===== src/rtl/soc_bus_arbiter.sv =====
// soc_bus_arbiter: N-way round-robin arbiter that shares one slave between several requesters
// that use the PicoRV32 native memory handshake. A watchdog finishes hung transfers with an
// error word.
//
// Ports
//   clk_i          system clock, rising edge
//   reset_i        synchronous active-high reset
//   m_valid_i      per-requester request, fields held stable until m_ready_o
//   m_ready_o      per-requester completion pulse (one-hot or zero)
//   m_addr_i       packed addresses, requester i at [32*i +: 32]
//   m_wdata_i      packed write data
//   m_wstrb_i      packed byte strobes, 0 = read
//   m_rdata_o      broadcast read data, zero unless an m_ready_o bit is set
//   s_valid_o      request to slave
//   s_ready_i      slave completion
//   s_addr_o       address of granted requester
//   s_wdata_o      write data of granted requester
//   s_wstrb_o      strobes of granted requester
//   s_rdata_i      slave read data, valid with s_ready_i
//   grant_o        registered one-hot owner, 0 when idle
//   timeout_err_o  one-cycle pulse when the watchdog fires
module soc_bus_arbiter #(
    parameter int unsigned NUM_REQ  = 2,
    parameter int unsigned TIMEOUT  = 16,
    parameter logic [31:0] ERR_DATA = 32'hBAD0_BAD0
) (
    input  logic                  clk_i,
    input  logic                  reset_i,
    input  logic [NUM_REQ-1:0]    m_valid_i,
    output logic [NUM_REQ-1:0]    m_ready_o,
    input  logic [NUM_REQ*32-1:0] m_addr_i,
    input  logic [NUM_REQ*32-1:0] m_wdata_i,
    input  logic [NUM_REQ*4-1:0]  m_wstrb_i,
    output logic [31:0]           m_rdata_o,
    output logic                  s_valid_o,
    input  logic                  s_ready_i,
    output logic [31:0]           s_addr_o,
    output logic [31:0]           s_wdata_o,
    output logic [3:0]            s_wstrb_o,
    input  logic [31:0]           s_rdata_i,
    output logic [NUM_REQ-1:0]    grant_o,
    output logic                  timeout_err_o
);

    localparam int unsigned PtrW      = (NUM_REQ > 1) ? $clog2(NUM_REQ) : 1;
    localparam int unsigned CntW      = (TIMEOUT > 0) ? $clog2(TIMEOUT + 1) : 1;
    localparam int unsigned TimeoutM1 = (TIMEOUT > 0) ? TIMEOUT - 1 : 0;
    localparam logic [CntW-1:0] CntLast = CntW'(TimeoutM1);
    localparam logic [CntW-1:0] CntMax  = CntW'(TIMEOUT);

    typedef enum logic [0:0] {StIdle, StBusy} state_e;

    state_e             state_q, state_d;
    logic [NUM_REQ-1:0] grant_q, grant_d;
    logic [PtrW-1:0]    ptr_q, ptr_d;
    logic [CntW-1:0]    cnt_q, cnt_d;

    logic [PtrW-1:0]    owner_idx;
    logic [PtrW-1:0]    pick_idx;
    logic               owner_valid;
    logic               done_ok;
    logic               wd_fire;

    // Slave-side mux: an all-zero grant drives all-zero buses.
    always_comb begin
        owner_idx = '0;
        s_addr_o  = '0;
        s_wdata_o = '0;
        s_wstrb_o = '0;
        for (int i = 0; i < NUM_REQ; i++) begin
            if (grant_q[i]) begin
                owner_idx = PtrW'(i);
                s_addr_o  = m_addr_i[32*i +: 32];
                s_wdata_o = m_wdata_i[32*i +: 32];
                s_wstrb_o = m_wstrb_i[4*i +: 4];
            end
        end
    end

    // A granted requester that drops m_valid takes s_valid down with it in the same cycle.
    assign owner_valid = (state_q == StBusy) && |(grant_q & m_valid_i);
    assign s_valid_o   = owner_valid;
    assign done_ok     = owner_valid && s_ready_i;
    assign wd_fire     = (TIMEOUT != 0) && owner_valid && !s_ready_i && (cnt_q == CntLast);

    // Round-robin pick: the second loop overrides the first, so the lowest requester above the
    // pointer wins, falling back to the lowest one at or below it (wrap-around).
    always_comb begin
        pick_idx = '0;
        for (int i = NUM_REQ - 1; i >= 0; i--) begin
            if (m_valid_i[i] && (32'(i) <= 32'(ptr_q))) begin
                pick_idx = PtrW'(i);
            end
        end
        for (int i = NUM_REQ - 1; i >= 0; i--) begin
            if (m_valid_i[i] && (32'(i) > 32'(ptr_q))) begin
                pick_idx = PtrW'(i);
            end
        end
    end

    always_comb begin
        state_d = state_q;
        grant_d = grant_q;
        ptr_d   = ptr_q;
        cnt_d   = cnt_q;
        case (state_q)
            StIdle: begin
                if (|m_valid_i) begin
                    grant_d           = '0;
                    grant_d[pick_idx] = 1'b1;
                    cnt_d             = '0;
                    state_d           = StBusy;
                end
            end
            StBusy: begin
                if (!owner_valid) begin
                    // Protocol abort: release the slave, keep the fairness pointer.
                    state_d = StIdle;
                    grant_d = '0;
                end else if (done_ok || wd_fire) begin
                    state_d = StIdle;
                    grant_d = '0;
                    ptr_d   = owner_idx;
                end else if (cnt_q != CntMax) begin
                    cnt_d = cnt_q + 1'b1;
                end
            end
            default: begin
                state_d = StIdle;
                grant_d = '0;
            end
        endcase
    end

    // Normal completion takes priority over the watchdog (wd_fire requires !s_ready_i).
    assign m_ready_o     = (done_ok || wd_fire) ? grant_q : '0;
    assign m_rdata_o     = done_ok ? s_rdata_i : (wd_fire ? ERR_DATA : 32'h0);
    assign timeout_err_o = wd_fire;
    assign grant_o       = grant_q;

    always_ff @(posedge clk_i) begin
        if (reset_i) begin
            state_q <= StIdle;
            grant_q <= '0;
            ptr_q   <= PtrW'(NUM_REQ - 1);
            cnt_q   <= '0;
        end else begin
            state_q <= state_d;
            grant_q <= grant_d;
            ptr_q   <= ptr_d;
            cnt_q   <= cnt_d;
        end
    end

endmodule

===== config.mk =====
export PLATFORM = asap7
export DESIGN_NAME = soc_bus_arbiter
export DESIGN_NICKNAME = d
export VERILOG_FILES = /design/src/rtl/soc_bus_arbiter.sv
export SDC_FILE = /design/constraint.sdc
export NUM_CORES = 1
export LEC_CHECK = 0
export BUFFER_PORTS_ARGS = -buffer_cell BUFx4_ASAP7_75t_R
export CORE_MARGIN = 0.5
export CORE_UTILIZATION = 30
export CORNER = TC
export CTS_CLUSTER_DIAMETER = 8
export CTS_CLUSTER_SIZE = 12
export DETAILED_ROUTE_END_ITERATION = 8
export GPL_ROUTABILITY_DRIVEN = 0
export GPL_TIMING_DRIVEN = 1
export PLACE_DENSITY_LB_ADDON = 0.12
export REMOVE_ABC_BUFFERS = 1
export SKIP_LAST_GASP = 1
export SLEW_MARGIN = 25
export SYNTH_ARGS = -nofsm -noshare
export SYNTH_HDL_FRONTEND = slang
export SYNTH_SLANG_ARGS = --single-unit

===== constraint.sdc =====
# times in ps, capacitances in fF
create_clock -name clk_i -period 290 [get_ports clk_i]
set_input_delay 0 -clock clk_i [delete_from_list [all_inputs] [get_ports clk_i]]
set_output_delay 0 -clock clk_i [all_outputs]
set_load 1 [all_outputs]

======== After elaboration in Yosys (flattened, before gate mapping) ========
Index checks and enable logic that the tools add are counted.
operators by class
  add/subtract/negate cells ............... 1
  $lt $le $gt $ge ......................... 4
  equal/unequal tests ..................... 7
  muxes and demuxes ....................... 28
  bitwise gates (word level) .............. 2
  reductions and logical operators ........ 14
operators with widths
  kind                 count
  $mux 32              6
  $mux 5               4
  $pmux 5 s2           1
  $mux 1               8
  $mux 2               4
  $mux 4               2
  $logic_and 1x1->1    7
  $add 5x1->5 const B  1
  $eq 5x4->1 const B   1
  $ne 5x5->1 const B   1
  $ne 2x1->1 const B   2
  $ne 2x2->1 const B   2
  $pmux 2 s2           1
  $reduce_and 4->1     1
  $reduce_or 2->1      2
  $ne 3x2->1 const B   1
  $reduce_and 3->1     1
  $and 2x2->2          1
  $lt 1x2->1 const B   1
  $pmux 1 s2           1
  $reduce_and 2->1     1
  $demux 1 s1          1
  $ge 1x1->1 const B   1
  $gt 1x1->1 const A   1
  4 further kinds      4
word-level totals
  register bits ........................... 9
  input port bits ......................... 173
  output and inout port bits .............. 106
  word-level logic and storage cells ...... 60

======== Logic depth before layout (Yosys ltp) ========
Gate-level depths: netlist of run 1.
  depth after elaboration ................. 11
  gate-level depth with buffers ........... 6
  depth with buffers taken out ............ 5

======== Worst setup path after synthesis of run 1 ========
OpenSTA, ideal clock, no wires.
  kind .................................... register to register
  from .................................... reg grant_q[1] (netlist: grant_o[1])
  to ...................................... reg cnt_q[3]
  library setup time ...................... 20.0 ps
  arrival ................................. 227.1 ps
  required time ........................... 270.0 ps
  slack ................................... 43.0 ps
  stages on the path, launching flop included .. 6
  path buffers ............................ 0
  period minus slack after synthesis ...... 247.0 ps
  cells stage by stage .................... DFFHQNx1 INVx4 AO22x2 AND3x2 AND5x1 OA31x2
on the way
  longest elaborated chain between the ends .. 8
  elaborated cells on any way between the ends .. 10
  those cells by class .................... eq/ne: 2; bitwise: 1; reduce/logical: 7
ends and longest elaborated chain
  item                                   RTL line  text
  start: declaration                     54        logic [NUM_REQ-1:0] grant_q, grant_d;
  start signal: assignment               150       grant_q <= grant_d;
  $and 2x2->2 (*)                        81        assign owner_valid = (state_q == StBusy) && |(grant_q & m_valid_i);
  $reduce_or 2->1 (*)                    81
  $logic_and 1x1->1 (*)                  81
  $logic_and 1x1->1 (2 in series)        84        assign wd_fire = (TIMEOUT != 0) && owner_valid && !s_ready_i && (cnt_q == CntLast);
  $logic_or 1x1->1                       121       end else if (done_ok || wd_fire) begin
  $ne 2x2->1 (no source line)            -
  $reduce_and 4->1 (no source line) (*)  -
  end signal: assignment                 152       cnt_q <= cnt_d;
  end: declaration                       56        logic [CntW-1:0] cnt_q, cnt_d;
Every way passes the cells marked *; elsewhere a longest branch is shown, timed or not.
A chain may end at the register's enable or synchronous reset.

======== Worst setup path in the final report of run 1 ========
  from .................................... reg cnt_q[2]
  to ...................................... out m_ready_o[1]
on the way
  longest elaborated chain between the ends .. 4
ends and longest elaborated chain
  item               RTL line  text
  $eq 5x4->1         84
  $logic_and 1x1->1  84
  $logic_or 1x1->1   137       assign m_ready_o = (done_ok || wd_fire) ? grant_q : '0;
  $mux 2             137
  end: declaration   30        output logic [NUM_REQ-1:0] m_ready_o,
Every way passes these cells.

==> metrics, run 1 <==
Filler Cells Inserted=~380; detailed-routing iteration count for the pre-antenna-repair pass=4; result of the run=finished clean; Placeable Area=~70 µm²; Avg WL per Cell=around 2.2 µm; CP Max Fanout=21; chip height=~9.6 µm; destination of the worst hold path=ptr_q; part of the cycle the worst path needs=97.9%; final setup vio count=0; IR drop worst, VDD=between 1 and 1.5 mV; number of primary I/O pins=between 200 and 300; endpoint of the worst register-to-register path=cnt_q[1]; Clock Path Buffers=2; non-filler instance count after layout=~520; number of clock buffers inserted by TritonCTS=3; setup clock skew after layout=around 3.2 ps; clock tree from TritonCTS=done; start point of the critical path=cnt_q[2]; delay of the slowest cell on the worst path=approximately 67 ps; dominant register cell in the synthesized netlist=DFFHQNx1_ASAP7_75t_R; final critical path time including I/O delays and setup=between 200 and 300 ps; data arrival time of the critical path=284 ps; M2 routed wirelength after detailed routing=between 300 and 400 µm; timing-limited maximum frequency=3520 MHz; Sink Count=9; WP data required=around 290 ps; number of global-route vias before repair=approximately 3,300; classification of the worst-slack hold path=primary input to flop; M2 global-route usage=a little over a quarter; fin nets=around 640; floorplan die area=roughly 90 µm²; leading cell type in the layout, fill and taps excluded=BUFx4_ASAP7_75t_R; type of destination of the critical path=output pin; M3 wire len=just under 500 µm; width of the die=between 9 and 10 µm; area after detailed placement=51.1 µm²; Avg Vias per Cell=roughly 6.5; number of cells traversed by the worst register-to-register path=5; total of buffers placed on input and output ports=between 200 and 300; number of maximum-capacitance constraint violations=0; area growth from synthesis to final layout=135%; leakage power total=between 0.06 and 0.07 µW; total vias in the final route=about 3,400; cell taking the most area after synthesis=AO22x1_ASAP7_75t_R; maximum number of pins on one net before global-route repair=just over 70; global router's overall resource usage=between 10% and 20%; Max stage delay cell, worst path=DFFHQNx1_ASAP7_75t_R; number of remaining DRC errors=0; Slew Viols, Final=0; final count of hold timing violations=0; synth warn=1; cells along the critical path=OR4x1 > NOR2x1 > AND3x1 > BUFx6f > OA21x2 > BUFx4; latest clock arrival within the worst-skew pair=roughly 40 ps; remaining global-route overflow=0; most used cells in the layout excluding fill and tap cells=278 x BUFx4_ASAP7_75t_R, 68 x AO22x1_ASAP7_75t_R, 19 x AND2x2_ASAP7_75t_R, 19 x AO21x1_ASAP7_75t_R, 11 x INVx1_ASAP7_75t_R; combined area of all synthesized cells=around 22 µm²; global-route M4 utilization=roughly 11%; M4 wire length=between 200 and 250 µm; count of cell types in the netlist=26; Routed Wire Length=1.17 mm; antenna-violating nets left=0; category of the worst setup path launch point=flop; M3 Resource Use GR=between 20% and 30%; Final TNS setup=0 ps; placed instance count=a little over 500; cell types with the largest area share after synthesis=AO22x1_ASAP7_75t_R 40%, DFFHQNx1_ASAP7_75t_R 12%, AND2x2_ASAP7_75t_R 7.5%, AO21x1_ASAP7_75t_R 7.5%, BUFx2_ASAP7_75t_R 5.6%; clock transition at the register clock pins on the worst setup and hold paths after CTS=between 20 and 25 ps; startpoint of the most critical register-to-register path=cnt_q[2]; register-to-register setup slack=35 ps; share of flip-flops with an asynchronous set or reset=0%; Finished Cell Area=about 52 µm²; Antenna diodes=0; worst min-delay path startpoint=reset_i; layout cell share with drive strength beyond 1=between 70% and 80%; worst setup slack before clock tree synthesis=35.2 ps; FP Rows=31; Tightest Pin Transition=~140 ps; initial core utilization=31.0%; critical path start-end classification=flop to output pin; setup repair after global routing missed its margin=no; normalized max-slew margin=a little under three fifths; dpl hpwl=around 1000 µm; master cell of the clock root buffer=BUFx2_ASAP7_75t_R; First DRT Iteration DRCs=between 100 and 150; number of synthesized register bits=9; proportion of synthesized chip area in sequential cells=between 10% and 20%; worst hold path stage count=3; Avg Cell Area, Syn=roughly 0.12 µm²; global-route wire length before repair=between 1.5 and 2 mm; H-tree levels=1; Most Used Layer, Global Route=M3; area share of the largest cell type after synthesis=40.3%; Power per Cell Area=between 4000 and 5000 nW/µm²; cell count after synthesis=between 150 and 200; post-route setup slack=~6.1 ps
[power breakdown]
part,internal (µW),switching [µW],total [µW]
Clock,25.0,14.6,39.6
Sequential,37.9,1.68,39.6
Combinational,100,39.1,139
Total,163,55.4,219
[how the worst max path moves through the flow]
stage,to,slack [ps]
after floorplan,ptr_q,-51
after global placement,cnt_q[1],39
after detailed placement,cnt_q[1],35
after CTS,m_ready_o[1],9
after global routing,m_ready_o[0],0.3
final,m_ready_o[1],6
[worst max-delay path: cells and delay by family, from the launching register on]
family          cells  cell delay, ps
flops               1              67
simple gates        3              97
compound gates      1              25
buf+inv             2              51
[flip-flops by register name, summed over array words and instances (netlist names)]
signal,flops
cnt_q,5
grant_o,2
state_q,1
ptr_q,1
[through the flow]
step                      hold slack (ps)  util [%]  total power [µW]
after floorplan                     -5.29         -              73.9
after global placement               21.0      71.6               179
after detailed placement             21.3      71.6               180
after CTS                            4.13      72.5               219
after global routing                 2.10      72.8               225
final                                2.85      72.8               219
[what timing repair did]
action,4_1_cts,5_1_grt
endpoints found under the hold margin,3,0
endpoints found under the setup margin,0,18
resized for setup,0,2
hold buffers,3,0
setup buffers,0,2
[kinds of logic (layout without fill, tap and decap cells)]
family                 Yosys count  in the layout  synth area share, %
and+or+nand+nor                 41             41                 17.9
AOI/OAI and AO/OA              105            105                 58.7
buffers and inverters           35            306                 11.5
DFF                              9              9                 11.8
[cell type report]
class                           instances  area, µm²  share of cell area, %
Tap cell                               62       1.81                   3.48
Timing Repair Buffer                  289       29.5                   56.7
Sequential cell                         9       2.65                   5.11
Multi-Input combinational cell        146       17.0                   32.7
Inverter                               13      0.642                   1.23
Clock buffer                            4      0.423                  0.814
[cells in the mapped netlist, types with 3 or more instances]
cell / number
AND2x2_ASAP7_75t_R: 19
BUFx3_ASAP7_75t_R: 4
BUFx2_ASAP7_75t_R: 17
DFFHQNx1_ASAP7_75t_R: 9
OA21x2_ASAP7_75t_R: 5
OR3x1_ASAP7_75t_R: 3
OA211x2_ASAP7_75t_R: 3
OA31x2_ASAP7_75t_R: 3
AO22x1_ASAP7_75t_R: 68
NOR2x1_ASAP7_75t_R: 3
AOI21x1_ASAP7_75t_R: 3
AND3x1_ASAP7_75t_R: 9
AO21x1_ASAP7_75t_R: 19
INVx1_ASAP7_75t_R: 11
[metal layers]
layer / vias to the layer above / part of all wire [%]
M1: 1278 / -
M2: 1630 / 28
M3: 373 / 42
M4: 140 / 20
M5: 0 / 9.4
M6: 0 / 0
M7: - / 0
Note: power is estimated with default switching activity, not from simulation.
==> run 2: changes to the inputs <==
--- a/config.mk
+++ b/config.mk
@@ -7,7 +7,7 @@
 export LEC_CHECK = 0
 export BUFFER_PORTS_ARGS = -buffer_cell BUFx4_ASAP7_75t_R
 export CORE_MARGIN = 0.5
-export CORE_UTILIZATION = 30
+export CORE_UTILIZATION = 31
 export CORNER = TC
 export CTS_CLUSTER_DIAMETER = 8
 export CTS_CLUSTER_SIZE = 12
==> run 2 against run 1 <==
  * Design area is 0.84% higher
  * Final cell count increased by 0.57%
  * Via count is 2.0% lower
  * Clock skew rose by 0.46 ps
  * Sequential share of layout area is essentially flat
  * Critical path depth shrank 1
  * Power barely moved
  * Die area down 2.9%
  * Non-clock buffer count grew 3
  * Fmax increased by 1.5%
  * Setup slack improved by 4.2 ps
==> metrics, run 2 (synthesized netlist as in run 1, its figures left out) <==
floorplan die area=89.3 µm² (-2.9%); number of global-route vias before repair=3,291 (-0.030%); chip height=9.45 µm (-1.5%); number of maximum-capacitance constraint violations=0 (unchanged); Power per Cell Area=4180 nW/µm² (-0.75%); Sink Count=9 (unchanged); global-route wire length before repair=1.60 mm (-1.4%); Avg Vias per Cell=6.38 (-2.5%); initial core utilization=31.6% (+0.60 points); classification of the worst-slack hold path=primary input to flop; width of the die=9.45 µm (-1.5%); normalized max-slew margin=57.9% (+1.1 points); critical path start-end classification=flop to output pin; Finished Cell Area=52.4 µm² (+0.84%); Antenna diodes=0 (unchanged); setup clock skew after layout=3.65 ps (+0.459 ps); IR drop worst, VDD=1.71 mV (+34%); area after detailed placement=51.1 µm² (unchanged); result of the run=finished clean; type of destination of the critical path=output pin; WP data required=290 ps (about the same); FP Rows=31 (unchanged); Tightest Pin Transition=135 ps (-3.51 ps); master cell of the clock root buffer=BUFx2_ASAP7_75t_R; clock tree from TritonCTS=done; leakage power total=0.0628 µW (+1.6%); remaining global-route overflow=0 (unchanged); antenna-violating nets left=0 (unchanged); total vias in the final route=3,354 (-2.0%); fin nets=638 (+0.47%); Top reg by flops=cnt_q; category of the worst setup path launch point=flop; First DRT Iteration DRCs=81 (-22%); Clock Path Buffers=2 (unchanged); layout cell share with drive strength beyond 1=72.2% (+0.40 points); dpl hpwl=982 µm (-1.5%); number of remaining DRC errors=0 (unchanged); CP Max Fanout=36 (+71%); Filler Cells Inserted=399 (+5.6%); Placeable Area=70.1 µm² (-1.9%); setup repair after global routing missed its margin=no; latest clock arrival within the worst-skew pair=40 ps (about the same); total of buffers placed on input and output ports=278 (unchanged); flip-flop count of the largest register after layout=5 (unchanged); final count of hold timing violations=0 (unchanged); H-tree levels=1 (unchanged); final setup vio count=0 (unchanged); number of primary I/O pins=279 (unchanged); data arrival time of the critical path=280 ps (-4 ps); part of the cycle the worst path needs=96.4% (-1.5 points); Slew Viols, Final=0 (unchanged); clock transition at the register clock pins on the worst setup and hold paths after CTS=22 ps (about the same); leading cell type in the layout, fill and taps excluded=BUFx4_ASAP7_75t_R; final critical path time including I/O delays and setup=280 ps (-4.22 ps); number of clock buffers inserted by TritonCTS=3 (unchanged); global router's overall resource usage=14.6% (+0.082 points); area growth from synthesis to final layout=137%; Avg WL per Cell=2.15 µm (-3.8%); placed instance count=514 (unchanged); most used cells in the layout excluding fill and tap cells=278 x BUFx4_ASAP7_75t_R, 68 x AO22x1_ASAP7_75t_R, 19 x AND2x2_ASAP7_75t_R, 19 x AO21x1_ASAP7_75t_R, 11 x INVx1_ASAP7_75t_R; detailed-routing iteration count for the pre-antenna-repair pass=2 (-2); non-filler instance count after layout=526 (+0.57%); timing-limited maximum frequency=3580 MHz (+1.5%); Power Total=219 µW (about the same); Routed Wire Length=1.13 mm (-3.3%); maximum number of pins on one net before global-route repair=71 (unchanged)
## run 2: timing repair
| item | 4_1_cts | 5_1_grt |
|---|---|---|
| endpoints found under the setup margin | 14 | 34 |
| hold buffers | 3 | 0 |
| endpoints found under the hold margin | 3 | 0 |
| resized for setup | 1 | 4 |
| pin swaps | 0 | 1 |
| setup buffers | 2 | 3 |
## run 2: per-layer routing
layer  track usage [%]  wire [µm]  vias up  share of wire (%)
M1                   -          -     1284                  -
M2                24.2        302     1563                 27
M3                29.3        496      366                 44
M4                11.5        220      137                 19
M5                6.32        109        2                9.6
M6                   0          0        2                  0
M7                   0          0        -                  0
## run 2: worst max-delay path, cell delays in order, from the launching register on
cell and delay (ps):
DFFHQNx2_ASAP7_75t_R 81, INVx1_ASAP7_75t_R 35, AND3x1_ASAP7_75t_R 35, BUFx10_ASAP7_75t_R 31, AND2x2_ASAP7_75t_R 26, BUFx4_ASAP7_75t_R 23
## run 2: power by group
part | internal (µW) | total (µW) | switching [µW]
Clock | 25.0 | 39.4 | 14.4
Combinational | 100 | 140 | 39.3
Sequential | 37.9 | 39.6 | 1.72
## run 2: area by class of cell
type                    count  area [µm²]  area share (%)
clock buffers               4       0.423           0.807
repair buffers            292        29.8            56.8
inverters                  13       0.642            1.22
flip-flops and latches      9        2.65            5.06
well taps                  62        1.81            3.45
multi-input cells         146        17.1            32.6
## run 2: path summary, 6_finish.rpt
kind / slack (ps) / to / start / cells after the start
setup / recovery: 10 / m_rdata_o[8] / state_q / 5
hold / removal: 3 / state_q / m_valid_i[1] / 3
setup reg to reg: 30 / cnt_q[1] / cnt_q[3] / 6
hold reg to reg: 79 / ptr_q / grant_o[1] / 2
## run 2: per-stage QoR
step                setup WS [ps]  hold slack, ps  util [%]  TNS [ps]
finish                       10.4            2.96      74.8         0
global route                 2.92            3.13      74.8         0
CTS                        0.0192            3.56      74.2         0
detailed placement           34.3            21.6      73.0         0
global placement             37.2            21.4      73.0         0
floorplan                   -51.5           -5.29         -      -755
==> run 3: changes to the inputs <==
--- a/config.mk
+++ b/config.mk
@@ -14,7 +14,7 @@
 export DETAILED_ROUTE_END_ITERATION = 8
 export GPL_ROUTABILITY_DRIVEN = 0
 export GPL_TIMING_DRIVEN = 1
-export PLACE_DENSITY_LB_ADDON = 0.12
+export PLACE_DENSITY_LB_ADDON = 0.2
 export REMOVE_ABC_BUFFERS = 1
 export SKIP_LAST_GASP = 1
 export SLEW_MARGIN = 25
==> run 3 against run 2 <==
  * Utilization decreased by 0.19 points
  * Largest cell class unchanged
  * Combinational power about the same
  * Critical path type unchanged
  * Clock skew about the same
==> metrics, run 3 (synthesized netlist as in run 1, its figures left out) <==
result of the run=finished clean; H-tree levels=1 (unchanged); detailed-routing iteration count for the pre-antenna-repair pass=2 (unchanged); final setup vio count=0 (unchanged); final count of hold timing violations=0 (unchanged); Routed Wire Length=1.21 mm (+7.0%); Sink Count=9 (unchanged); leading cell type in the layout, fill and taps excluded=BUFx4_ASAP7_75t_R; Tightest Pin Transition=133 ps (-2.26 ps); Filler Cells Inserted=394 (-1.3%); Power per Cell Area=4240 nW/µm² (+1.5%); M2 routed wirelength after detailed routing=388 µm (+28%); Slew Viols, Final=0 (unchanged); First DRT Iteration DRCs=64 (-21%); M4 wire length=243 µm (+10%); remaining global-route overflow=0 (unchanged); Top reg by flops=cnt_q; IR drop worst, VDD=1.57 mV (-8.3%); M3 wire len=448 µm (-9.7%); number of maximum-capacitance constraint violations=0 (unchanged); clock transition at the register clock pins on the worst setup and hold paths after CTS=22 ps (about the same); WP data required=290 ps (about the same); antenna-violating nets left=0 (unchanged); FP Rows=31 (unchanged); final critical path time including I/O delays and setup=282 ps (+2.72 ps); floorplan die area=89.3 µm² (unchanged); category of the worst setup path launch point=flop; normalized max-slew margin=58.6% (+0.71 points); setup repair after global routing missed its margin=no; layout cell share with drive strength beyond 1=72.1% (about the same); clock tree from TritonCTS=done; Avg Vias per Cell=6.84 (+7.2%); latest clock arrival within the worst-skew pair=41 ps (about the same); type of destination of the critical path=output pin; worst setup slack before clock tree synthesis=34.0 ps (-0.280 ps); Finished Cell Area=52.3 µm² (-0.25%); global router's overall resource usage=15.7% (+1.1 points); flip-flop count of the largest register after layout=5 (unchanged); final design utilization=74.6% (-0.19 points); number of primary I/O pins=279 (unchanged); fin nets=637 (-0.16%); Placeable Area=70.1 µm² (unchanged); post-route setup slack=7.65 ps (-2.72 ps); total of buffers placed on input and output ports=278 (unchanged); part of the cycle the worst path needs=97.4% (+0.94 points); total vias in the final route=3,590 (+7.0%); Final TNS setup=0 ps (unchanged); data arrival time of the critical path=282 ps (+3 ps); Clock Path Buffers=2 (unchanged); dpl hpwl=1.01 mm (+2.4%); master cell of the clock root buffer=BUFx2_ASAP7_75t_R; chip height=9.45 µm (unchanged); Antenna diodes=0 (unchanged); number of clock buffers inserted by TritonCTS=3 (unchanged); Avg WL per Cell=2.30 µm (+7.2%); area after detailed placement=51.1 µm² (-0.11%); CP Max Fanout=19 (-47%); critical path start-end classification=flop to output pin; timing-limited maximum frequency=3540 MHz (-0.96%); global-route wire length before repair=1.72 mm (+7.4%); initial core utilization=31.6% (unchanged); number of remaining DRC errors=0 (unchanged); number of global-route vias before repair=3,268 (-0.70%); maximum number of pins on one net before global-route repair=71 (unchanged); area growth from synthesis to final layout=136%; setup clock skew after layout=3.64 ps (-0.00928 ps); leakage power total=0.0625 µW (-0.45%); width of the die=9.45 µm (unchanged); most used cells in the layout excluding fill and tap cells=278 x BUFx4_ASAP7_75t_R, 68 x AO22x1_ASAP7_75t_R, 19 x AO21x1_ASAP7_75t_R; classification of the worst-slack hold path=primary input to flop
[run 3: cell count changes in the layout (fill, tap and decap cells not counted), sizes merged]
cell  delta
BUF      -1
[run 3: final timing paths]
kind,from,cells after the start,slack [ps],end
max,grant_o[1],6,8,m_ready_o[1]
min reg2reg,grant_o[1],2,80,ptr_q
min,reset_i,3,3,ptr_q
max reg2reg,grant_o[1],5,45,cnt_q[3]
[run 3: routing by layer]
metal  track usage [%]  part of all wire, %
M4                12.4                   20
M5                7.62                   11
M3                24.6                   37
M2                33.6                   32
M7                   0                    0
M6                   0                    0
[run 3: final cells by class]
cell class | instances | area [µm²] | area share (%)
inverter | 13 | 0.656 | 1.26
sequential | 9 | 2.65 | 5.08
timing repair buffer | 291 | 29.7 | 56.8
clock buffer | 4 | 0.423 | 0.809
multi-input combinational | 146 | 17.0 | 32.6
tap | 62 | 1.81 | 3.46
[run 3: through the flow]
stage / power, µW / instances / hold slack, ps
2_1_floorplan: 73.9 / 168 / -5.29
3_3_place_gp: 180 / 514 / 21.6
3_5_place_dp: 180 / 514 / 21.7
4_1_cts: 220 / 524 / 4.00
5_1_grt: 227 / 525 / 2.71
6_report: 221 / 525 / 3.36
[run 3: timing repair]
item / in CTS / in global routing
resized for setup: 0 / 8
endpoints found under the setup margin: 18 / 36
hold buffers: 3 / 0
endpoints found under the hold margin: 3 / 0
setup buffers: 3 / 1
[run 3: worst max-delay path, stage by stage (launching register included)]
cell and delay (ps):
DFFHQNx2_ASAP7_75t_R 76, INVx4_ASAP7_75t_R 12, AO22x2_ASAP7_75t_R 33, AND3x1_ASAP7_75t_R 40, BUFx6f_ASAP7_75t_R 30, OA21x2_ASAP7_75t_R 24, BUFx4_ASAP7_75t_R 23
[run 3: power by group]
part | leakage (µW) | internal, µW | switching, µW | total (µW)
Sequential | 0.00209 | 37.9 | 1.85 | 39.7
Combinational | 0.0599 | 101 | 40.7 | 142
Clock | 0.000512 | 25.0 | 15.0 | 40.0
Total | 0.0625 | 164 | 57.6 | 221
